The PDK used here is ASAP7 with modified .lib files: the timing, capacitance and power values were changed, while the .lef, .gds and wire RC files are unchanged. All results below are for the modified .lib, and differ from what the original PDK gives.

===== src/rtl/regfile_write_arbiter_pkg.sv =====
// Shared sizing and requester identifiers for the register-file write arbiter.
package regfile_pkg;

  localparam int DATA_W   = 32;
  localparam int ADDR_W   = 5;
  localparam int NUM_REGS = 2 ** ADDR_W;

  // Requester index: ALU writeback is port 0, load unit is port 1.
  typedef enum logic {
    REQ_ALU = 1'b0,
    REQ_LSU = 1'b1
  } req_id_e;

endpackage


===== src/rtl/regfile_write_arbiter_if.sv =====
// Writeback request handshakes and the register-file write port.
interface regfile_write_arbiter_if #(
  parameter int DATA_W = regfile_pkg::DATA_W,
  parameter int ADDR_W = regfile_pkg::ADDR_W
);

  logic              req0_valid;
  logic [ADDR_W-1:0] req0_addr;
  logic [DATA_W-1:0] req0_data;
  logic              req0_ready;

  logic              req1_valid;
  logic [ADDR_W-1:0] req1_addr;
  logic [DATA_W-1:0] req1_data;
  logic              req1_ready;

  logic              rf_we;
  logic [ADDR_W-1:0] rf_waddr;
  logic [DATA_W-1:0] rf_wdata;

  // Arbiter side.
  modport slave (
    input  req0_valid, req0_addr, req0_data,
    input  req1_valid, req1_addr, req1_data,
    output req0_ready, req1_ready,
    output rf_we, rf_waddr, rf_wdata
  );

  // Requester / register-file side.
  modport master (
    output req0_valid, req0_addr, req0_data,
    output req1_valid, req1_addr, req1_data,
    input  req0_ready, req1_ready,
    input  rf_we, rf_waddr, rf_wdata
  );

endinterface


===== src/rtl/rr_arbiter_2.sv =====
// Two-way round-robin arbiter. The pointer names the requester that wins a
// tie; after every grant it moves to the requester that lost.
module rr_arbiter_2 (
  input  logic       clk,
  input  logic       rst_n,
  input  logic [1:0] valid,
  output logic [1:0] grant
);
  import regfile_pkg::*;

  req_id_e rr_ptr;

  // Grant the lone requester, or the pointed-to one on a tie; nothing in reset.
  always_comb begin
    grant = valid;
    if (valid == 2'b11) begin
      grant = (rr_ptr == REQ_ALU) ? 2'b01 : 2'b10;
    end
    if (!rst_n) begin
      grant = 2'b00;
    end
  end

  // Point at the non-granted requester after each transfer; hold otherwise.
  always_ff @(posedge clk or negedge rst_n) begin
    if (!rst_n) begin
      rr_ptr <= REQ_ALU;
    end else if (grant[0]) begin
      rr_ptr <= REQ_LSU;
    end else if (grant[1]) begin
      rr_ptr <= REQ_ALU;
    end
  end

endmodule


===== src/rtl/regfile_write_arbiter.sv =====
// Merges ALU and load-unit writebacks onto one register-file write port and
// tracks which registers still have an outstanding write.
module regfile_write_arbiter #(
  parameter int DATA_W = regfile_pkg::DATA_W,
  parameter int ADDR_W = regfile_pkg::ADDR_W
) (
  input  logic                   clk,
  input  logic                   rst_n,
  regfile_write_arbiter_if.slave bus,
  input  logic                   issue_valid,
  input  logic [ADDR_W-1:0]      issue_addr,
  output logic [2**ADDR_W-1:0]   pending,
  output logic                   issue_conflict
);

  logic [1:0]          grant;
  logic                xfer;
  logic [ADDR_W-1:0]   sel_addr;
  logic [DATA_W-1:0]   sel_data;
  logic [2**ADDR_W-1:0] pending_nxt;
  logic                conflict_nxt;

  rr_arbiter_2 u_arb (
    .clk   (clk),
    .rst_n (rst_n),
    .valid ({bus.req1_valid, bus.req0_valid}),
    .grant (grant)
  );

  assign bus.req0_ready = grant[0];
  assign bus.req1_ready = grant[1];
  assign xfer           = |grant;
  assign sel_addr       = grant[1] ? bus.req1_addr : bus.req0_addr;
  assign sel_data       = grant[1] ? bus.req1_data : bus.req0_data;

  // Scoreboard update: writes retire claims, new claims win a same-cycle tie.
  always_comb begin
    pending_nxt = pending;
    if (xfer) begin
      pending_nxt[sel_addr] = 1'b0;
    end
    if (issue_valid) begin
      pending_nxt[issue_addr] = 1'b1;
    end
    pending_nxt[0] = 1'b0;
    conflict_nxt = issue_valid && (issue_addr != '0) && pending[issue_addr]
                   && !(xfer && (sel_addr == issue_addr));
  end

  // Stage boundary: granted write and scoreboard become visible next cycle.
  always_ff @(posedge clk or negedge rst_n) begin
    if (!rst_n) begin
      bus.rf_we      <= 1'b0;
      bus.rf_waddr   <= '0;
      bus.rf_wdata   <= '0;
      pending        <= '0;
      issue_conflict <= 1'b0;
    end else begin
      bus.rf_we      <= xfer && (sel_addr != '0);
      if (xfer) begin
        bus.rf_waddr <= sel_addr;
        bus.rf_wdata <= sel_data;
      end
      pending        <= pending_nxt;
      issue_conflict <= conflict_nxt;
    end
  end

endmodule


===== src/flat_wrapper.sv =====
// flat-port wrapper written by rule: the top's interface ports become plain ports
module regfile_write_arbiter_flat 
#(
  parameter int DATA_W = regfile_pkg::DATA_W,
  parameter int ADDR_W = regfile_pkg::ADDR_W
)
  (clk, rst_n, issue_valid, issue_addr, pending, issue_conflict, bus_req0_valid, bus_req0_addr, bus_req0_data, bus_req1_valid, bus_req1_addr, bus_req1_data, bus_req0_ready, bus_req1_ready, bus_rf_we, bus_rf_waddr, bus_rf_wdata);
  regfile_write_arbiter_if #(.DATA_W(DATA_W), .ADDR_W(ADDR_W)) bus_i ();
  input  logic clk;
  input  logic rst_n;
  input  logic issue_valid;
  input  logic [ADDR_W-1:0] issue_addr;
  output logic [2**ADDR_W-1:0] pending;
  output logic issue_conflict;
  input wire logic [$bits(bus_i.req0_valid)-1:0] bus_req0_valid;
  input wire logic [$bits(bus_i.req0_addr)-1:0] bus_req0_addr;
  input wire logic [$bits(bus_i.req0_data)-1:0] bus_req0_data;
  input wire logic [$bits(bus_i.req1_valid)-1:0] bus_req1_valid;
  input wire logic [$bits(bus_i.req1_addr)-1:0] bus_req1_addr;
  input wire logic [$bits(bus_i.req1_data)-1:0] bus_req1_data;
  output wire logic [$bits(bus_i.req0_ready)-1:0] bus_req0_ready;
  output wire logic [$bits(bus_i.req1_ready)-1:0] bus_req1_ready;
  output wire logic [$bits(bus_i.rf_we)-1:0] bus_rf_we;
  output wire logic [$bits(bus_i.rf_waddr)-1:0] bus_rf_waddr;
  output wire logic [$bits(bus_i.rf_wdata)-1:0] bus_rf_wdata;
  assign bus_i.req0_valid = bus_req0_valid;
  assign bus_i.req0_addr = bus_req0_addr;
  assign bus_i.req0_data = bus_req0_data;
  assign bus_i.req1_valid = bus_req1_valid;
  assign bus_i.req1_addr = bus_req1_addr;
  assign bus_i.req1_data = bus_req1_data;
  assign bus_req0_ready = bus_i.req0_ready;
  assign bus_req1_ready = bus_i.req1_ready;
  assign bus_rf_we = bus_i.rf_we;
  assign bus_rf_waddr = bus_i.rf_waddr;
  assign bus_rf_wdata = bus_i.rf_wdata;
  regfile_write_arbiter #(.DATA_W(DATA_W), .ADDR_W(ADDR_W)) u_core (.clk(clk), .rst_n(rst_n), .bus(bus_i), .issue_valid(issue_valid), .issue_addr(issue_addr), .pending(pending), .issue_conflict(issue_conflict));
endmodule

===== config.mk =====
export PLATFORM = asap7
export DESIGN_NAME = regfile_write_arbiter_flat
export DESIGN_NICKNAME = d
export VERILOG_FILES = /design/src/rtl/regfile_write_arbiter_pkg.sv /design/src/rtl/regfile_write_arbiter_if.sv /design/src/rtl/rr_arbiter_2.sv /design/src/rtl/regfile_write_arbiter.sv /design/src/flat_wrapper.sv
export SDC_FILE = /design/constraint.sdc
export NUM_CORES = 1
export LEC_CHECK = 0
export ABC_CLOCK_PERIOD_IN_PS = 580
export BUFFER_PORTS_ARGS = -buffer_cell BUFx2_ASAP7_75t_R
export CAP_MARGIN = 10
export CORE_ASPECT_RATIO = 0.8
export CORE_UTILIZATION = 55
export CORNER = WC
export DETAILED_ROUTE_END_ITERATION = 16
export PLACE_DENSITY_LB_ADDON = 0.05
export SLEW_MARGIN = 20
export SYNTH_ARGS = -nofsm -noshare
export SYNTH_HDL_FRONTEND = slang
export SYNTH_SLANG_ARGS = --single-unit
export WC_NLDM_LIB_FILES = /design/modified/asap7sc7p5t_AO_RVT_SS_nldm_211120.lib /design/modified/asap7sc7p5t_INVBUF_RVT_SS_nldm_220122.lib /design/modified/asap7sc7p5t_OA_RVT_SS_nldm_211120.lib /design/modified/asap7sc7p5t_SIMPLE_RVT_SS_nldm_211120.lib /design/modified/asap7sc7p5t_SEQ_RVT_SS_nldm_220123.lib

===== constraint.sdc =====
# times in ps, capacitances in fF
create_clock -name clk -period 580 [get_ports clk]
set_clock_uncertainty 20 [all_clocks]
set_input_delay 58 -clock clk [delete_from_list [all_inputs] [get_ports clk]]
set_output_delay 58 -clock clk [all_outputs]
set_load 2 [all_outputs]

===== asap7_excerpts/config.mk =====
# Excerpt of asap7/config.mk
# The design's config.mk overrides what is set with ?=.
export DONT_USE_CELLS          = *x1p*_ASAP7* *xp*_ASAP7*
export DONT_USE_CELLS          += SDF* ICG*
export MIN_ROUTING_LAYER       ?= M2
export MIN_CLK_ROUTING_LAYER   ?= M4
export MAX_ROUTING_LAYER       ?= M7

===== asap7_excerpts/tech.lef =====
# Excerpt of asap7/lef/asap7_tech_1x_201209.lef
LAYER M2
  TYPE ROUTING ;
  DIRECTION HORIZONTAL ;
  WIDTH 0.018 ;
  PITCH 0.045 0.036 ;
END M2
LAYER M3
  TYPE ROUTING ;
  DIRECTION VERTICAL ;
  PITCH 0.036 ;
  WIDTH 0.018 ;
END M3
LAYER M4
  TYPE ROUTING ;
  DIRECTION HORIZONTAL ;
  PITCH 0.048 ;
  WIDTH 0.024 ;
END M4
LAYER M5
  TYPE ROUTING ;
  DIRECTION VERTICAL ;
  PITCH 0.048 ;
  WIDTH 0.024 ;
END M5
LAYER M6
  TYPE ROUTING ;
  DIRECTION HORIZONTAL ;
  PITCH 0.064 ;
  WIDTH 0.032 ;
END M6
LAYER M7
  TYPE ROUTING ;
  DIRECTION VERTICAL ;
  PITCH 0.064 ;
  WIDTH 0.032 ;
  TYPE ROUTING ;
  DIRECTION VERTICAL ;
END M7
# Excerpt of asap7/lef/asap7sc7p5t_28_R_1x_220121a.lef
SITE asap7sc7p5t
  CLASS CORE ;
  SIZE 0.054 BY 0.270 ;
END asap7sc7p5t

===== asap7_excerpts/setRC.tcl =====
# Excerpt of asap7/setRC.tcl
# kohm/um and fF/um, for estimates until the routed wires are extracted.
set_layer_rc -layer M2 -resistance 4.62311E-02 -capacitance 1.84542E-01
set_layer_rc -layer M3 -resistance 3.63251E-02 -capacitance 1.53955E-01
set_layer_rc -layer M4 -resistance 2.03083E-02 -capacitance 1.89434E-01
set_layer_rc -layer M5 -resistance 1.93005E-02 -capacitance 1.71593E-01
set_layer_rc -layer M6 -resistance 1.18619E-02 -capacitance 1.76146E-01
set_layer_rc -layer M7 -resistance 1.25311E-02 -capacitance 1.47030E-01
set_wire_rc -signal -resistance 3.23151E-02 -capacitance 1.73323E-01
set_wire_rc -clock -resistance 5.13971E-02 -capacitance 1.44549E-01

===== asap7_excerpts/modified/cells.lib =====
/* Modified .lib (not the original ASAP7 values) */
/* Excerpt of the modified library that the flow read. It holds, for a selection of cell families,
   the type with the most total area after synthesis of the first run. Some cells of the worst setup
   path after synthesis of the first run are included. Some of that path's arcs have their delay
   table, with only the index points near the path's slews and loads. Where several tables fit an
   arc's edges, the slowest sets its delay; tables that set no delay on this path are left out. The
   other tables are samples, cut to their first index points. Units and nominal conditions, the same
   in each file, are given once. Other cells, attributes and tables are omitted. */
/* /design/modified/asap7sc7p5t_AO_RVT_SS_nldm_211120.lib (modified) */
library (asap7sc7p5t_AO_RVT_SS_nldm_211120) {
  delay_model : table_lookup;
  capacitive_load_unit (1,ff);
  leakage_power_unit : "1pW";
  time_unit : "1ps";
  voltage_unit : "1V";
  input_threshold_pct_fall : 50;
  input_threshold_pct_rise : 50;
  nom_voltage : 0.63;
  output_threshold_pct_fall : 50;
  output_threshold_pct_rise : 50;
  slew_lower_threshold_pct_fall : 10;
  slew_lower_threshold_pct_rise : 10;
  slew_upper_threshold_pct_fall : 90;
  slew_upper_threshold_pct_rise : 90;
  lu_table_template (delay_template_7x7_x1) {
    variable_1 : input_net_transition;
    variable_2 : total_output_net_capacitance;
  }
  power_lut_template (power_template_7x7_x1) {
    variable_1 : input_transition_time;
    variable_2 : total_output_net_capacitance;
  }
  cell (AOI21x1_ASAP7_75t_R) {
    area : 0.11664;
    leakage_power () {
      value : 2459.93;
    }
    pin (Y) {
      direction : output;
      function : "(!A1 * !B) + (!A2 * !B)";
      max_capacitance : 23.04;
      timing () {
        related_pin : "B";
        timing_sense : negative_unate;
        timing_type : combinational;
        when : "(A1 * !A2)";
        cell_rise (delay_template_7x7_x1) {
          index_1 ("10, 20, 40");
          index_2 ("0.36, 0.72, 1.44");
          values ( \
            "11.7886, 13.8477, 17.8407", \
            "14.3358, 16.3625, 20.3197", \
            "17.9847, 20.6597, 25.5" \
          );
        }
      }
      internal_power () {
        related_pin : "B";
        when : "(!A1 * !A2)";
        rise_power (power_template_7x7_x1) {
          index_1 ("5, 10, 20");
          index_2 ("0.36, 0.72");
          values ( \
            "0.282919, 0.286384", \
            "0.278044, 0.279881", \
            "0.272416, 0.274225" \
          );
        }
      }
    }
    pin (A1) {
      direction : input;
      capacitance : 1.07063;
      rise_capacitance : 1.06164;
      fall_capacitance : 1.07063;
    }
    pin (A2) {
      direction : input;
      capacitance : 0.920766;
      rise_capacitance : 0.920766;
      fall_capacitance : 0.918427;
    }
    pin (B) {
      direction : input;
      capacitance : 1.109;
      rise_capacitance : 1.109;
      fall_capacitance : 1.10681;
    }
  }
}
/* /design/modified/asap7sc7p5t_INVBUF_RVT_SS_nldm_220122.lib (modified) */
library (asap7sc7p5t_INVBUF_RVT_SS_nldm_211120) {
  lu_table_template (delay_template_7x7_x1) {
    variable_1 : input_net_transition;
    variable_2 : total_output_net_capacitance;
  }
  power_lut_template (power_template_7x7_x1) {
    variable_1 : input_transition_time;
    variable_2 : total_output_net_capacitance;
  }
  cell (BUFx2_ASAP7_75t_R) {
    area : 0.0729;
    leakage_power () {
      value : 3583.21;
    }
    pin (Y) {
      direction : output;
      function : "A";
      max_capacitance : 92.16;
      timing () {
        related_pin : "A";
        timing_sense : positive_unate;
        timing_type : combinational;
        cell_rise (delay_template_7x7_x1) {
          index_1 ("10, 20, 40, 80");
          index_2 ("5.76, 11.52, 23.04");
          values ( \
            "28.4189, 41.3658, 66.8189", \
            "30.9395, 43.8357, 69.3664", \
            "35.6553, 48.4936, 74.0308", \
            "42.8778, 55.8066, 81.2599" \
          );
        }
      }
    }
    pin (A) {
      direction : input;
      capacitance : 0.460915;
      rise_capacitance : 0.460915;
      fall_capacitance : 0.460801;
    }
  }
  cell (BUFx3_ASAP7_75t_R) {
    area : 0.08748;
    pin (Y) {
      direction : output;
      function : "A";
      max_capacitance : 92.16;
      timing () {
        related_pin : "A";
        timing_sense : positive_unate;
        timing_type : combinational;
        cell_rise (delay_template_7x7_x1) {
          index_1 ("10, 20, 40, 80");
          index_2 ("2.88, 5.76, 11.52");
          values ( \
            "18.7292, 23.355, 32.0856", \
            "21.3052, 25.9246, 34.6521", \
            "25.9617, 30.5603, 39.2816", \
            "32.7634, 37.4836, 46.2715" \
          );
        }
      }
    }
    pin (A) {
      direction : input;
      capacitance : 0.534813;
      rise_capacitance : 0.534767;
      fall_capacitance : 0.534813;
    }
  }
  cell (INVx1_ASAP7_75t_R) {
    area : 0.04374;
    leakage_power () {
      value : 1117.31;
    }
    pin (Y) {
      direction : output;
      function : "!A";
      max_capacitance : 46.08;
      timing () {
        related_pin : "A";
        timing_sense : negative_unate;
        timing_type : combinational;
        cell_rise (delay_template_7x7_x1) {
          index_1 ("5, 10");
          index_2 ("0.72, 1.44, 2.88");
          values ( \
            "5.2661, 7.75035, 12.6557", \
            "6.20392, 8.7053, 13.6163" \
          );
        }
      }
      internal_power () {
        related_pin : "A";
        rise_power (power_template_7x7_x1) {
          index_1 ("5, 10, 20");
          index_2 ("0.72, 1.44");
          values ( \
            "0.13423, 0.136302", \
            "0.130393, 0.133346", \
            "0.125996, 0.128038" \
          );
        }
      }
    }
    pin (A) {
      direction : input;
      capacitance : 0.781334;
      rise_capacitance : 0.781334;
      fall_capacitance : 0.780451;
    }
  }
}
/* /design/modified/asap7sc7p5t_OA_RVT_SS_nldm_211120.lib (modified) */
library (asap7sc7p5t_OA_RVT_SS_nldm_211120) {
  lu_table_template (delay_template_7x7_x1) {
    variable_1 : input_net_transition;
    variable_2 : total_output_net_capacitance;
  }
  cell (OA211x2_ASAP7_75t_R) {
    area : 0.11664;
    leakage_power () {
      value : 3165.06;
    }
    pin (Y) {
      direction : output;
      function : "(A1 * B * C) + (A2 * B * C)";
      max_capacitance : 92.16;
      timing () {
        related_pin : "C";
        timing_sense : positive_unate;
        timing_type : combinational;
        when : "(A1 * A2 * B)";
        cell_fall (delay_template_7x7_x1) {
          index_1 ("5, 10, 20");
          index_2 ("1.44, 2.88");
          values ( \
            "40.3745, 44.9841", \
            "41.5291, 46.1148", \
            "43.9867, 48.58" \
          );
        }
      }
    }
    pin (A1) {
      direction : input;
      capacitance : 0.624475;
      rise_capacitance : 0.621075;
      fall_capacitance : 0.624475;
    }
    pin (A2) {
      direction : input;
      capacitance : 0.664336;
      rise_capacitance : 0.664336;
      fall_capacitance : 0.663715;
    }
    pin (B) {
      direction : input;
      capacitance : 0.50362;
      rise_capacitance : 0.50362;
      fall_capacitance : 0.49671;
    }
    pin (C) {
      direction : input;
      capacitance : 0.517715;
      rise_capacitance : 0.517715;
      fall_capacitance : 0.508211;
    }
  }
}
/* /design/modified/asap7sc7p5t_SIMPLE_RVT_SS_nldm_211120.lib (modified) */
library (asap7sc7p5t_SIMPLE_RVT_SS_nldm_211120) {
  lu_table_template (delay_template_7x7_x1) {
    variable_1 : input_net_transition;
    variable_2 : total_output_net_capacitance;
  }
  cell (AND3x1_ASAP7_75t_R) {
    area : 0.08748;
    leakage_power () {
      value : 1658.58;
    }
    pin (Y) {
      direction : output;
      function : "(A * B * C)";
      max_capacitance : 46.08;
      timing () {
        related_pin : "A";
        timing_sense : positive_unate;
        timing_type : combinational;
        cell_rise (delay_template_7x7_x1) {
          index_1 ("5, 10");
          index_2 ("0.72, 1.44, 2.88");
          values ( \
            "30.4212, 35.9553, 45.5561", \
            "31.5695, 37.071, 46.6992" \
          );
        }
      }
    }
    pin (A) {
      direction : input;
      capacitance : 0.488315;
      rise_capacitance : 0.486871;
      fall_capacitance : 0.488315;
    }
    pin (B) {
      direction : input;
      capacitance : 0.454908;
      rise_capacitance : 0.454908;
      fall_capacitance : 0.446766;
    }
    pin (C) {
      direction : input;
      capacitance : 0.454205;
      rise_capacitance : 0.454205;
      fall_capacitance : 0.444489;
    }
  }
  cell (NAND2x1_ASAP7_75t_R) {
    area : 0.08748;
    leakage_power () {
      value : 2376.37;
    }
    pin (Y) {
      direction : output;
      function : "(!A) + (!B)";
      max_capacitance : 46.08;
      timing () {
        related_pin : "B";
        timing_sense : negative_unate;
        timing_type : combinational;
        cell_fall (delay_template_7x7_x1) {
          index_1 ("20, 40");
          index_2 ("0.72, 1.44");
          values ( \
            "11.8775, 15.0694", \
            "15.3313, 19.7145" \
          );
        }
      }
    }
    pin (A) {
      direction : input;
      capacitance : 0.832409;
      rise_capacitance : 0.832409;
      fall_capacitance : 0.803178;
    }
    pin (B) {
      direction : input;
      capacitance : 0.832;
      rise_capacitance : 0.831917;
      fall_capacitance : 0.832;
    }
  }
  cell (NAND2x2_ASAP7_75t_R) {
    area : 0.1458;
    pin (Y) {
      direction : output;
      function : "(!A) + (!B)";
      max_capacitance : 92.16;
      timing () {
        related_pin : "B";
        timing_sense : negative_unate;
        timing_type : combinational;
        cell_fall (delay_template_7x7_x1) {
          index_1 ("40, 80, 160");
          index_2 ("2.88, 5.76");
          values ( \
            "19.8896, 26.7468", \
            "25.9242, 35.3051", \
            "33.3048, 46.4466" \
          );
        }
      }
    }
    pin (A) {
      direction : input;
      capacitance : 1.6121;
      rise_capacitance : 1.6121;
      fall_capacitance : 1.5573;
    }
    pin (B) {
      direction : input;
      capacitance : 1.71985;
      rise_capacitance : 1.71985;
      fall_capacitance : 1.71778;
    }
  }
  cell (NOR2x1_ASAP7_75t_R) {
    area : 0.08748;
    leakage_power () {
      value : 2989.09;
    }
    pin (Y) {
      direction : output;
      function : "(!A * !B)";
      max_capacitance : 46.08;
      timing () {
        related_pin : "A";
        timing_sense : negative_unate;
        timing_type : combinational;
        cell_rise (delay_template_7x7_x1) {
          index_1 ("5, 10, 20");
          index_2 ("0.72, 1.44");
          values ( \
            "7.25124, 9.6693", \
            "8.09994, 10.5359", \
            "9.56914, 12.0233" \
          );
        }
      }
    }
    pin (A) {
      direction : input;
      capacitance : 1.14705;
      rise_capacitance : 1.11397;
      fall_capacitance : 1.14705;
    }
    pin (B) {
      direction : input;
      capacitance : 1.1659;
      rise_capacitance : 1.1659;
      fall_capacitance : 1.1638;
    }
  }
  cell (OR2x2_ASAP7_75t_R) {
    area : 0.08748;
    leakage_power () {
      value : 3993.45;
    }
    pin (Y) {
      direction : output;
      function : "(A) + (B)";
      max_capacitance : 92.16;
      timing () {
        related_pin : "A";
        timing_sense : positive_unate;
        timing_type : combinational;
        cell_rise (delay_template_7x7_x1) {
          index_1 ("5, 10");
          index_2 ("1.44, 2.88, 5.76");
          values ( \
            "24.9144, 29.9822, 39.1546", \
            "26.7129, 31.7759, 40.9771" \
          );
        }
      }
    }
    pin (A) {
      direction : input;
      capacitance : 0.619675;
      rise_capacitance : 0.608682;
      fall_capacitance : 0.619675;
    }
    pin (B) {
      direction : input;
      capacitance : 0.637736;
      rise_capacitance : 0.637736;
      fall_capacitance : 0.636418;
    }
  }
  cell (TIEHIx1_ASAP7_75t_R) {
    area : 0.04374;
    leakage_power () {
      value : 1.91848;
    }
    pin (H) {
      direction : output;
      function : "1";
    }
  }
  cell (XNOR2x2_ASAP7_75t_R) {
    area : 0.16038;
    leakage_power () {
      value : 6789.52;
    }
    pin (Y) {
      direction : output;
      function : "(A * B) + (!A * !B)";
      max_capacitance : 92.16;
      timing () {
        related_pin : "A";
        timing_sense : positive_unate;
        timing_type : combinational;
        when : "B";
        cell_rise (delay_template_7x7_x1) {
          index_1 ("5, 10");
          index_2 ("1.44, 2.88");
          values ( \
            "25.4585, 30.1568", \
            "26.515, 31.215" \
          );
        }
      }
    }
    pin (A) {
      direction : input;
      capacitance : 1.03752;
      rise_capacitance : 1.03658;
      fall_capacitance : 1.03752;
    }
    pin (B) {
      direction : input;
      capacitance : 0.98761;
      rise_capacitance : 0.98761;
      fall_capacitance : 0.889695;
    }
  }
}
/* /design/modified/asap7sc7p5t_SEQ_RVT_SS_nldm_220123.lib (modified) */
library (asap7sc7p5t_SEQ_RVT_SS_nldm_220123) {
  lu_table_template (delay_template_7x7) {
    variable_1 : input_net_transition;
    variable_2 : total_output_net_capacitance;
  }
  power_lut_template (passive_power_template_7x1) {
    variable_1 : input_transition_time;
  }
  cell (DFFASRHQNx1_ASAP7_75t_R) {
    area : 0.37908;
    leakage_power () {
      value : 8809.66;
    }
    pin (QN) {
      direction : output;
      function : "IQN";
      max_capacitance : 46.08;
      timing () {
        related_pin : "CLK";
        timing_sense : non_unate;
        timing_type : rising_edge;
        cell_rise (delay_template_7x7) {
          index_1 ("5, 10");
          index_2 ("1.44, 2.88, 5.76, 11.52");
          values ( \
            "58.4793, 67.9171, 83.5373, 110.692", \
            "59.779, 69.214, 84.8337, 111.991" \
          );
        }
      }
    }
    pin (CLK) {
      direction : input;
      capacitance : 0.438322;
      rise_capacitance : 0.438322;
      fall_capacitance : 0.43773;
      internal_power () {
        when : "(!D * !RESETN * !SETN * !QN)";
        rise_power (passive_power_template_7x1) {
          index_1 ("5, 10, 20");
          values ( \
            "0.350242, 0.347648, 0.34354" \
          );
        }
      }
    }
    pin (D) {
      direction : input;
      capacitance : 0.533089;
      rise_capacitance : 0.533089;
      fall_capacitance : 0.52691;
    }
    pin (RESETN) {
      direction : input;
      capacitance : 0.711065;
      rise_capacitance : 0.711065;
      fall_capacitance : 0.708077;
    }
    pin (SETN) {
      direction : input;
      capacitance : 1.03667;
      rise_capacitance : 1.03667;
      fall_capacitance : 1.03616;
    }
    ff (IQN,IQNN) {
      clear : "!SETN";
      clocked_on : "CLK";
      next_state : "!D";
      preset : "!RESETN";
    }
  }
}

Results with the modified .lib:
## Word level (Yosys, flattened, before mapping)

Cells that the tools add are included.

| storage, ports and cells | value |
|---|---|
| bits in registers | 71 |
| bits in latches | 0 |
| RAM bits | 0 |
| memory bits (read-only) | 0 |
| logic and storage cells | 42 |
| memories kept | 0 |

| cells by class | value |
|---|---|
| add/sub/neg operators | 0 |
| multipliers | 0 |
| div/mod/pow operators | 0 |
| $lt $le $gt $ge | 4 |
| equality and inequality tests | 2 |
| shift operators | 0 |
| multiplexer cells | 15 |
| bitwise operators | 3 |
| reduce and logical (&&, ||, !) cells | 12 |

Operators with widths:

| cell | number |
|---|---|
| $mux 32 | 3 |
| $and 32x32->32 | 1 |
| $not 32->32 | 1 |
| $or 32x32->32 | 1 |
| $lt 5x6->1 const B | 2 |
| $demux 1 s5 | 2 |
| $ge 5x1->1 const B | 2 |
| $reduce_bool 5->1 | 2 |
| $logic_and 1x1->1 | 7 |
| $mux 2 | 3 |
| $bmux 1 s5 | 1 |
| $eq 5x5->1 | 1 |
| $mux 1 | 5 |
| $mux 5 | 1 |
| $eq 2x2->1 const B | 1 |
| $reduce_bool 2->1 | 1 |
| $reduce_or 2->1 | 1 |
| $logic_not 1->1 | 1 |

## Longest topological paths before layout

Gate-level depths: netlist of the first run.

| logic depth | value |
|---|---|
| depth in word-level cells | 13 |
| depth in mapped cells | 8 |

## Cells and area by module

A second synthesis of the first run with hierarchy kept.

| second synthesis, totals | value |
|---|---|
| cell total of the unflattened synthesis | 488 |
| area, all modules | 63.073 sq um |

By module, submodules not included:

| module | times used | cells an instance | area each (sq um) |
|---|---|---|---|
| regfile_write_arbiter | 1 | 479 | 62.052 |
| rr_arbiter_2 | 1 | 9 | 1.021 |

## Least setup slack after synthesis of the first run

OpenSTA, ideal clock, no wires.

| timing path | value |
|---|---|
| path kind | reg-to-reg |
| from | register u_core.u_arb.rr_ptr |
| to | register u_core.bus.rf_wdata[10] (netlist name) |
| arrival time | 289.0 ps |
| required time | 534.8 ps |
| slack | 245.8 ps |
| stages on the path, launching flop included | 9 |
| path buffers | 3 |
| cell sequence | DFFASRHQNx1 -> NAND2x2 -> NAND2x2 -> BUFx3 -> BUFx2 -> BUFx3 -> NAND2x1 -> OA211x2 -> AOI21x1 |

| on the way | value |
|---|---|
| longest elaborated chain between the ends | 4 |

RTL lines:

| element | RTL line | RTL |
|---|---|---|
| from (decl) | rr_arbiter_2.sv:11 | `req_id_e rr_ptr;` |
| from (signal assigned) | rr_arbiter_2.sv:27 | `rr_ptr <= REQ_ALU;` |
| from (signal assigned) | rr_arbiter_2.sv:29 | `rr_ptr <= REQ_LSU;` |
| from (signal assigned) | rr_arbiter_2.sv:31 | `rr_ptr <= REQ_ALU;` |
| $mux 2 * | rr_arbiter_2.sv:17 | `grant = (rr_ptr == REQ_ALU) ? 2'b01 : 2'b10;` |
| $mux 2 * | rr_arbiter_2.sv:16 | `if (valid == 2'b11) begin` |
| $mux 2 * | rr_arbiter_2.sv:19 | `if (!rst_n) begin` |
| $mux 32 or $reduce_or 2->1 (tied branches) | regfile_write_arbiter.sv:34, regfile_write_arbiter.sv:32 |  |

Mark *: on every way between the ends. The rest lies on a longest branch, timed or not.
A chain may end at the register's enable or synchronous reset.

## Final worst setup path of the first run

| timing path | value |
|---|---|
| from | register u_core.u_arb.rr_ptr |
| to | register u_core.bus.rf_wdata[15] (netlist name) |

| on the way | value |
|---|---|
| longest elaborated chain between the ends | 4 |

RTL lines:

| element | RTL line |
|---|---|
| $mux 2 * | rr_arbiter_2.sv:17 |
| $mux 2 * | rr_arbiter_2.sv:16 |
| $mux 2 * | rr_arbiter_2.sv:19 |
| $mux 32 or $reduce_or 2->1 (tied branches) | regfile_write_arbiter.sv:34, regfile_write_arbiter.sv:32 |

Marked as above.

## Use of the excerpt's cells after synthesis of the first run

Cells by type:

| cell type | number | area of all instances (sq um) |
|---|---|---|
| DFFASRHQNx1 | 71 | 26.915 |
| AOI21x1 | 67 | 7.815 |
| INVx1 | 112 | 4.899 |
| OA211x2 | 39 | 4.549 |
| NAND2x1 | 47 | 4.112 |
| AND3x1 | 25 | 2.187 |
| BUFx2 | 22 | 1.604 |
| NOR2x1 | 10 | 0.875 |
| BUFx3 | 8 | 0.700 |
| XNOR2x2 | 2 | 0.321 |
| NAND2x2 | 2 | 0.292 |
| OR2x2 | 2 | 0.175 |
| TIEHIx1 | 1 | 0.044 |
| types not in the excerpt (17) | 83 | 8.369 |
| total | 491 | 62.854 |

## Slew, load and delay along the worst setup path after synthesis of the first run

OpenSTA, ideal clock, no wires.

| launch | value |
|---|---|
| path kind | reg-to-reg |
| launch clock arrival | 0.0 ps |

Arcs:

| cell type | pins | edge in and out | input transition (ps) | load capacitance (fF) | cell delay (ps) | arrival at the output (ps) |
|---|---|---|---|---|---|---|
| DFFASRHQNx1 | CLK->QN | rise->rise | 0.0 | 3.91 | 72.2 | 72.2 |
| NAND2x2 | B->Y | rise->fall | 53.2 | 3.94 | 24.7 | 96.9 |
| NAND2x2 | B->Y | fall->rise | 28.4 | 4.34 | 26.4 | 123.3 |
| BUFx3 | A->Y | rise->rise | 36.3 | 6.34 | 30.6 | 153.9 |
| BUFx2 | A->Y | rise->rise | 25.1 | 6.31 | 33.4 | 187.3 |
| BUFx3 | A->Y | rise->rise | 34.6 | 8.32 | 33.2 | 220.5 |
| NAND2x1 | B->Y | rise->fall | 31.4 | 0.51 | 12.7 | 233.2 |
| OA211x2 | C->Y | fall->fall | 13.3 | 1.11 | 41.3 | 274.5 |
| AOI21x1 | B->Y | fall->rise | 16.6 | 0.53 | 14.5 | 289.0 |

| end of the path | value |
|---|---|
| arrival time | 289.0 ps |
| required time | 534.8 ps |
| slack | 245.8 ps |

Results with the modified .lib:
==> results.cfg, run 1 <==
[pwr]
max-vdd-ir-drop_mv = 1.72
p_per_area_mw_per_mm2 = 6540
power_w = 0.000520
leakage_nw = 1250

[clock_tree]
post-cts-setup-buffers = 0
postCtsHoldBufs = 0
path_clk_slew_ps = 24
clock_path_buffers = 2
cts_buffers = 9
cts_resized = 0
clock_latency_ps = 59
clock_sinks = 71
htree_num_levels = 3
root_buffer = BUFx4
cts_tree = built

[routing]
drtAntennaViolNets = 0
wirelength_microns = 1470
wl_m2_microns = 506
drcViolationCount = 0
m4_length_microns = 195
firstDrtPassIters = 4
vias = 5179
via_per_inst = 6.67
drtIter0Drc = 135
wl_m3_microns = 672
wire_per_inst_microns = 1.90

[synth]
synth.avg_cell_area_sq_um = 0.128
synth_cells = 491
ys_types = 30
seq_area_frac_synth = 0.428
ys_warn_count = 1
synth-seq-cells = 71
syn_area_sq_um = 62.9

[cells_and_area]
seq_area_sq_um = 26.9
num_antenna_cells = 0
syn_to_final_growth_pct = 26.5
multi_input_area_sq_um = 28.6
fillers = 637
final_cells = 777
final_nets = 787
drive_gt1_frac = 0.344
postLayoutCoreUtil = 0.708

[sta]
worst_slew_pin_slew_ps = 224
rsz0062_at_grt = no
fin_crit_ps = 420
hold_viol_final = 0
fin_crit_sh = 0.725
setup_viol = 0
fin_hold_ws_ps = 16.6
slew_violations = 0
fin_setup_tns_ps = 0
slew_headroom = 0.301
fmax_mhz = 2380

[global_routing]
grt_pass1_vias = 4939
grt_max_degree = 75
grt.overflow.total = 0
grt_usage = 0.112
grt_pass1_wl_microns = 2330

[critical_path]
max_stage_delay_ps = 95
cp_max_fo = 64
critPathMostFrequentCell = NAND2x2
arrival_ps = 436
slowest_stage = BUFx3
path_class = reg2reg
critPathRequiredTime_ps = 596
critPathBufInv = 1
cpLargestDelayFamily = simple AND/OR/NAND/NOR gates
critPathLaunchType = flop
path_cells = NAND2x2 > NAND2x2 > BUFx3 > NAND2x1 > OA211x2 > AOI21x1
cp-end-kind = flop

[placement]
place_congestion = 0.593
place_inst = 759
dp_hpwl_microns = 1140
port_buffers = 155

[die]
num_rows = 35
placeableCoreArea_sq_um = 112
die_h_microns = 11.6
io_pins = 157
start_util = 0.560
die_w_microns = 14.0
die_area_sq_um = 161

[job]
cap_violations = 0

[worst_hold_path]
hold_class = in2reg

[status]
outcome = complete, no violations
[cells in the final DEF (no fill, tap or decap), types with 4 or more instances in the layout]
cell and n:
OA21x2 11, AOI21x1 67, NOR2x1 10, BUFx4 9, TIEHIx1 71, BUFx2 156
AND3x1 25, INVx2 4, INVx1 112, NAND2x1 47, DFFASRHQNx1 71, AO21x1 43
AO221x1 8, OA211x2 39
[registers in the layout, summed over array words and instances (netlist names)]
register	count
u_core.bus.rf_wdata	32
u_core.issue_conflict	1
u_core.bus.rf_we	1
u_core.u_arb.rr_ptr	1
u_core.bus.rf_waddr	5
u_core.pending	31
[Yosys cell counts]
cell type | count | area (sq um)
AND2x2 | 2 | 0.175
AND2x4 | 1 | 0.146
AND3x1 | 25 | 2.19
AND3x2 | 3 | 0.306
AO211x2 | 1 | 0.233
AO21x1 | 43 | 3.76
AO21x2 | 3 | 0.306
AO221x1 | 8 | 1.17
AO22x1 | 2 | 0.262
AO32x1 | 1 | 0.117
AOI21x1 | 67 | 7.81
BUFx2 | 22 | 1.60
BUFx3 | 8 | 0.700
DFFASRHQNx1 | 71 | 26.9
INVx1 | 112 | 4.90
INVx2 | 1 | 0.0583
NAND2x1 | 47 | 4.11
NAND2x2 | 2 | 0.292
NOR2x1 | 10 | 0.875
NOR3x1 | 1 | 0.160
OA211x2 | 39 | 4.55
OA21x2 | 11 | 1.12
OAI21x1 | 1 | 0.117
OR2x2 | 2 | 0.175
OR3x1 | 2 | 0.175
OR4x1 | 1 | 0.102
OR5x1 | 1 | 0.117
TIEHIx1 | 1 | 0.0437
TIELOx1 | 1 | 0.0437
XNOR2x2 | 2 | 0.321
[per-layer routing]
| metal | vias to the layer above | part of all wire | GRT usage |
|---|---|---|---|
| M1 | 1954 | - | - |
| M2 | 2713 | 0.34 | 0.254 |
| M3 | 410 | 0.46 | 0.209 |
| M4 | 102 | 0.13 | 0.0438 |
| M5 | 0 | 0.068 | 0.0482 |
| M6 | 0 | 0 | 0 |
| M7 | - | 0 | 0 |
[worst reg2reg max path, delay by kind of cell (launching register included)]
kind                   cells  stage delay [ps]
and+or+nand+nor            3              134
AOI/OAI and AO/OA          2               65
DFF                        1               81
buffers and inverters      1               96
[per-stage QoR]
step           setup slack, ps  area, sq um
5_1_grt                    151         79.5
3_3_place_gp               170         77.2
3_5_place_dp               163         77.2
2_1_floorplan              246         65.9
4_1_cts                    176         78.8
6_report                   160         79.5
[cells by family after synthesis]
logic type | share of synthesized area
AOI/OAI and AO/OA | 0.309
buffers and inverters | 0.116
DFF | 0.428
other | 0.00139
xor gates and xnor gates | 0.00510
and+or+nand+nor | 0.140
[layout make-up]
cell class | count | area share
tie | 72 | 0.0396
clock buffer | 12 | 0.0178
clock inverter | 3 | 0.00220
multi-input combinational | 275 | 0.360
sequential | 71 | 0.338
timing repair buffer | 161 | 0.154
tap | 70 | 0.0257
inverter | 113 | 0.0623
[worst paths after layout]
| check | depth (start not counted) | endpoint | start | slack, ps |
|---|---|---|---|---|
| setup / recovery | 6 | u_core.bus.rf_wdata[15] | u_core.u_arb.rr_ptr | 160 |
| hold / removal | 4 | u_core.bus.rf_wdata[12] | bus_req1_data[12] | 17 |
| setup reg to reg | 6 | u_core.bus.rf_wdata[15] | u_core.u_arb.rr_ptr | 160 |
| hold reg to reg | 1 | u_core.bus.rf_wdata[31] | u_core.bus.rf_wdata[31] | 40 |
| max in group asynchronous | 5 | u_core.pending[30] | rst_n | 431 |
| min in group asynchronous | 3 | u_core.pending[16] | rst_n | 18 |
[where the power goes]
group	switching [W]	internal, W
sequential	0.0000258	0.000229
combinational	0.0000740	0.0000972
clock	0.0000392	0.0000538
(Power assumes the default switching activity.)
==> run 2: changes to the inputs <==
--- a/config.mk
+++ b/config.mk
@@ -5,11 +5,11 @@
 export SDC_FILE = /design/constraint.sdc
 export NUM_CORES = 1
 export LEC_CHECK = 0
-export ABC_CLOCK_PERIOD_IN_PS = 580
+export ABC_CLOCK_PERIOD_IN_PS = 408
 export BUFFER_PORTS_ARGS = -buffer_cell BUFx2_ASAP7_75t_R
 export CAP_MARGIN = 10
 export CORE_ASPECT_RATIO = 0.8
-export CORE_UTILIZATION = 55
+export CORE_UTILIZATION = 53
 export CORNER = WC
 export DETAILED_ROUTE_END_ITERATION = 16
 export PLACE_DENSITY_LB_ADDON = 0.05
==> constraint.sdc (replaced) <==
# times in ps, capacitances in fF
create_clock -name clk -period 408 [get_ports clk]
set_clock_uncertainty 20 [all_clocks]
set_input_delay 40.8 -clock clk [delete_from_list [all_inputs] [get_ports clk]]
set_output_delay 40.8 -clock clk [all_outputs]
set_load 2 [all_outputs]
Results with the modified .lib:
==> run 2 against run 1 <==
Effect of this change: sequential share of layout area fell by 0.20 points; critical endpoint is now u_core.pending[3]; utilization is 0.86 points lower; final cell count up 1.5%; critical path depth unchanged; hold slack worse by 16 ps; routed wire length increased by 0.68%; largest cell class unchanged; non-clock buffer count is 14 higher; clock-buffer cell count did not move; first-iteration DRC count down 13%; clock power is 26% higher.
==> results.cfg, run 2 (same netlist as run 1, synthesis figures left out) <==
[clock_tree]
postCtsHoldBufs = 8
clock_latency_ps = 60
cts_resized = 0
root_buffer = BUFx4
clock_path_buffers = 2
clock_sinks = 71
path_clk_slew_ps = 23
post-cts-setup-buffers = 0
cts_buffers = 9
cts_tree = built
htree_num_levels = 3

[global_routing]
grt_util_m2 = 0.235
grt_use_m4 = 0.0499
grt_max_degree = 74
grt_pass1_wl_microns = 2320
grt_pass1_vias = 4954
grt.overflow.total = 0
grt_usage = 0.111
grt_util_m3 = 0.215
top_usage_layer = M2

[critical_path]
critPathLaunchType = flop
path_class = reg2reg
max_stage_delay_ps = 98
cp_max_fo = 14
path_cells = NAND2x2 > NAND2x2 > AO21x2 > AND3x1 > AOI21x1 > AO21x1
critPathRequiredTime_ps = 441
critPathMostFrequentCell = NAND2x2
slowest_stage = AND3x1
arrival_ps = 429
cp-end-kind = flop

[routing]
wire_per_inst_microns = 1.88
vias = 5203
drtIter0Drc = 117
drcViolationCount = 0
wirelength_microns = 1480
via_per_inst = 6.59
drtAntennaViolNets = 0
firstDrtPassIters = 3

[die]
die_h_microns = 11.7
die_area_sq_um = 166
placeableCoreArea_sq_um = 114
start_util = 0.550
num_rows = 35
io_pins = 157
die_w_microns = 14.2

[pwr]
internal_power_w = 0.000530
power_w = 0.000725
p_comb_frac = 0.339
power_switching_w = 0.000194
pwr-share-clk = 0.161
leakage_nw = 1260
seq_power_share = 0.500
switching_share = 0.267
p_per_area_mw_per_mm2 = 9070
max-vdd-ir-drop_mv = 2.91

[cells_and_area]
final_common_cell = BUFx2
top_regs = u_core.bus.rf_wdata: 32 flops, u_core.pending: 31 flops, u_core.bus.rf_waddr: 5 flops
drive_gt1_frac = 0.355
syn_to_final_growth_pct = 27.3
top_register = u_core.bus.rf_wdata
largest_reg_flops = 32
final_cells = 789
mostFrequentLayoutCells = BUFx2, INVx1, DFFASRHQNx1, TIEHIx1, AOI21x1
num_antenna_cells = 0
final_nets = 801

[placement]
port_buffers = 155
pre_cts_ws_ps = 19.7
place_congestion = 0.640
dp_hpwl_microns = 1140
place_inst = 761

[sta]
slew_headroom = 0.513
hold_viol_final = 0
setup_viol = 0
rsz0062_at_grt = no
fmax_mhz = 2530
slew_violations = 0
worst_slew_pin_slew_ps = 156
fin_crit_ps = 395
fin_crit_sh = 0.969
fin_ws_ps = 12.5
fin_hold_ws_ps = 0.979
fin_setup_tns_ps = 0

[status]
outcome = complete, no violations

[job]
cap_violations = 0

[worst_hold_path]
hold_class = in2reg
## run 2: changes by cell type in the layout (fill, tap and decap cells not counted), sizes merged
cell  before  now
BUF      173  187
INV      116  114
## run 2: metrics by stage
step | utilization | cell area (sq um)
final | 0.700 | 80.0
after global routing | 0.700 | 80.0
after CTS | 0.695 | 79.5
after detailed placement | 0.679 | 77.6
after global placement | 0.679 | 77.6
after floorplan | - | 65.9
## run 2: power by group through the flow
stage,Combinational (W),Clock [W],Sequential [W]
final,0.000246,0.000117,0.000363
after global placement,0.000241,0,0.000367
after CTS,0.000245,0.000118,0.000363
after global routing,0.000257,0.000122,0.000366
after floorplan,0.000160,0,0.000363
after detailed placement,0.000244,0,0.000367
## run 2: layer usage
metal  vias to the layer above  wire, microns
M1                        1980              -
M2                        2682            492
M3                         430            688
M4                         111            204
M5                           0             99
M6                           0              0
M7                           -              0
## run 2: worst max-delay path: cells and delay by family, from the launching register on
kind / cells / cell delay, ps
and+or+nand+nor: 3 / 173
DFF: 1 / 78
AOI/OAI and AO/OA: 3 / 114
## run 2: path summary, 6_finish.rpt
kind                                        start                 endpoint  slack (ps)  cells past startpoint
setup / recovery              u_core.u_arb.rr_ptr        u_core.pending[3]          13                      6
hold / removal                   bus_req1_data[1]   u_core.bus.rf_wdata[1]           1                      4
setup reg to reg              u_core.u_arb.rr_ptr        u_core.pending[3]          13                      6
hold reg to reg            u_core.bus.rf_wdata[1]   u_core.bus.rf_wdata[1]          40                      1
max in group asynchronous                   rst_n        u_core.pending[6]         322                      2
min in group asynchronous                   rst_n  u_core.bus.rf_wdata[15]           6                      2
## run 2: layout make-up
type                            count  area [sq um]
Timing Repair Buffer              175          13.0
Sequential cell                    71          26.9
Clock buffer                       12          1.27
Fill cell                         687          34.3
Tap cell                           70          2.04
Inverter                          113          4.96
Multi-Input combinational cell    275          28.6
Tie cell                           72          3.15
Clock inverter                      1        0.0583
==> run 3: changes to the inputs <==
--- a/config.mk
+++ b/config.mk
@@ -8,11 +8,11 @@
 export ABC_CLOCK_PERIOD_IN_PS = 408
 export BUFFER_PORTS_ARGS = -buffer_cell BUFx2_ASAP7_75t_R
 export CAP_MARGIN = 10
-export CORE_ASPECT_RATIO = 0.8
 export CORE_UTILIZATION = 53
 export CORNER = WC
 export DETAILED_ROUTE_END_ITERATION = 16
 export PLACE_DENSITY_LB_ADDON = 0.05
+export REMOVE_ABC_BUFFERS = 1
 export SLEW_MARGIN = 20
 export SYNTH_ARGS = -nofsm -noshare
 export SYNTH_HDL_FRONTEND = slang
Results with the modified .lib:
==> run 3 against run 2 <==
Effect of this change: non-clock buffer count increased by 22; fmax rose by 3.6%; routed wire length rose by 0.94%; combinational power hardly changed; register-to-register slack gained 14 ps; clock-buffer cell count is 2 higher; critical path type unchanged; critical endpoint is now u_core.pending[15].
==> results.cfg, run 3 (same netlist as run 1, synthesis figures left out) <==
[routing]
wire_per_inst_microns = 1.82
drcViolationCount = 0
drtAntennaViolNets = 0
firstDrtPassIters = 4
drtIter0Drc = 160
wirelength_microns = 1500
via_per_inst = 6.43
wl_m3_microns = 718
vias = 5295
wl_m2_microns = 508
top_layer_used = M5
m4_length_microns = 184

[sta]
fin_hold_ws_ps = 1.18
hold_viol_final = 0
worst_slew_pin_slew_ps = 158
fin_crit_sh = 0.935
fin_crit_ps = 382
fin_setup_tns_ps = 0
slew_violations = 0
setup_viol = 0
slew_headroom = 0.506
fmax_mhz = 2620
rsz0062_at_grt = no

[clock_tree]
clock_path_buffers = 2
root_buffer = BUFx4
clock_latency_ps = 60
clock_sinks = 71
cts_tree = built
htree_num_levels = 3
path_clk_slew_ps = 23
cts_resized = 0
cts_buffers = 9

[critical_path]
arrival_ps = 415
max_stage_delay_ps = 79
critPathLaunchType = flop
slowest_stage = DFFASRHQNx1
cp-end-kind = flop
critPathBufInv = 2
critPathRequiredTime_ps = 441
cpLargestDelayFamily = simple AND/OR/NAND/NOR gates
path_class = reg2reg
cp_max_fo = 14
path_cells = NAND2x2 > NAND2x2 > BUFx3 > AO21x1 > AND3x1 > BUFx3 > AOI21x1 > AO21x1

[die]
die_h_microns = 12.9
die_area_sq_um = 166
num_rows = 40
die_w_microns = 12.9
io_pins = 157
start_util = 0.536
placeableCoreArea_sq_um = 117

[cells_and_area]
final_common_cell = BUFx2
drive_gt1_frac = 0.376
multi_input_area_sq_um = 28.6
syn_to_final_growth_pct = 30.6
seq_area_sq_um = 26.9
num_antenna_cells = 0
top_register = u_core.bus.rf_wdata
mostFrequentLayoutCells = BUFx2, INVx1, DFFASRHQNx1, TIEHIx1, AOI21x1
final_nets = 823
top_regs = u_core.bus.rf_wdata: 32 flops, u_core.pending: 31 flops, u_core.bus.rf_waddr: 5 flops
largest_reg_flops = 32
fillers = 681

[pwr]
leakage_nw = 1310
p_per_area_mw_per_mm2 = 9030
power_switching_w = 0.000197
internal_power_w = 0.000543
pwr-share-clk = 0.174
seq_power_share = 0.489
switching_share = 0.266
max-vdd-ir-drop_mv = 6.83
p_comb_frac = 0.336

[global_routing]
grt.overflow.total = 0
grt_usage = 0.111
grt_pass1_vias = 5188
grt_max_degree = 76
grt_pass1_wl_microns = 2390

[job]
cap_violations = 0

[placement]
port_buffers = 155
place_congestion = 0.578
dp_hpwl_microns = 1160

[status]
outcome = complete, no violations

[worst_hold_path]
hold_class = in2reg
==> run 3: changes by cell type in the layout (fill, tap and decap cells not counted), sizes merged <==
| cell | before | now |
|---|---|---|
| BUF | 187 | 211 |
| INV | 114 | 115 |
==> run 3: timing repair <==
action,4_1_cts,5_1_grt
hold buffers,20,12
setup endpoints to repair,0,0
setup buffers,0,0
hold endpoints to repair,20,18
==> run 3: final timing paths <==
kind,start,end,slack (ps),cells after the start
setup / recovery,u_core.u_arb.rr_ptr,u_core.pending[15],26,8
hold / removal,bus_req1_data[23],u_core.bus.rf_wdata[23],1,4
setup reg to reg,u_core.u_arb.rr_ptr,u_core.pending[15],26,8
hold reg to reg,u_core.bus.rf_wdata[28],u_core.bus.rf_wdata[28],40,1
max in group asynchronous,rst_n,u_core.bus.rf_wdata[14],308,3
min in group asynchronous,rst_n,u_core.pending[16],9,3
==> run 3: tightest hold or removal path: cells and delay by family <==
kind / cells / cell delay, ps
AO/OA/AOI/OAI: 2 / 35
buffers and inverters: 2 / 22
==> run 3: power groups by stage <==
stage	clock, W	sequential (W)	combinational [W]
floorplan	0	0.000363	0.000153
global placement	0	0.000367	0.000242
detailed placement	0	0.000368	0.000245
CTS	0.000130	0.000362	0.000249
global route	0.000136	0.000365	0.000262
finish	0.000129	0.000363	0.000249
==> run 3: cell type report <==
type                       instances  area share
tie                               72      0.0384
timing repair buffer             197       0.177
sequential                        71       0.328
multi-input combinational        275       0.348
inverter                         113      0.0604
clock inverter                     2     0.00160
tap                               80      0.0284
clock buffer                      14      0.0178
==> run 3: metrics by stage <==
stage	std cells	setup slack, ps	instance area (sq um)	util	total power (W)
floorplan	531	-108	63.6	-	0.000516
global placement	776	41.9	78.2	0.667	0.000609
detailed placement	776	32.1	78.2	0.667	0.000612
CTS	812	29.9	81.2	0.693	0.000741
global route	824	16.2	82.1	0.700	0.000762
finish	824	26.4	82.1	0.700	0.000741
==> run 3: layer usage <==
metal / global-route usage / vias to the layer above
M4: 0.0433 / 106
M7: 0 / -
M2: 0.242 / 2771
M6: 0 / 0
M5: 0.0470 / 0
M1: - / 2027
M3: 0.218 / 391
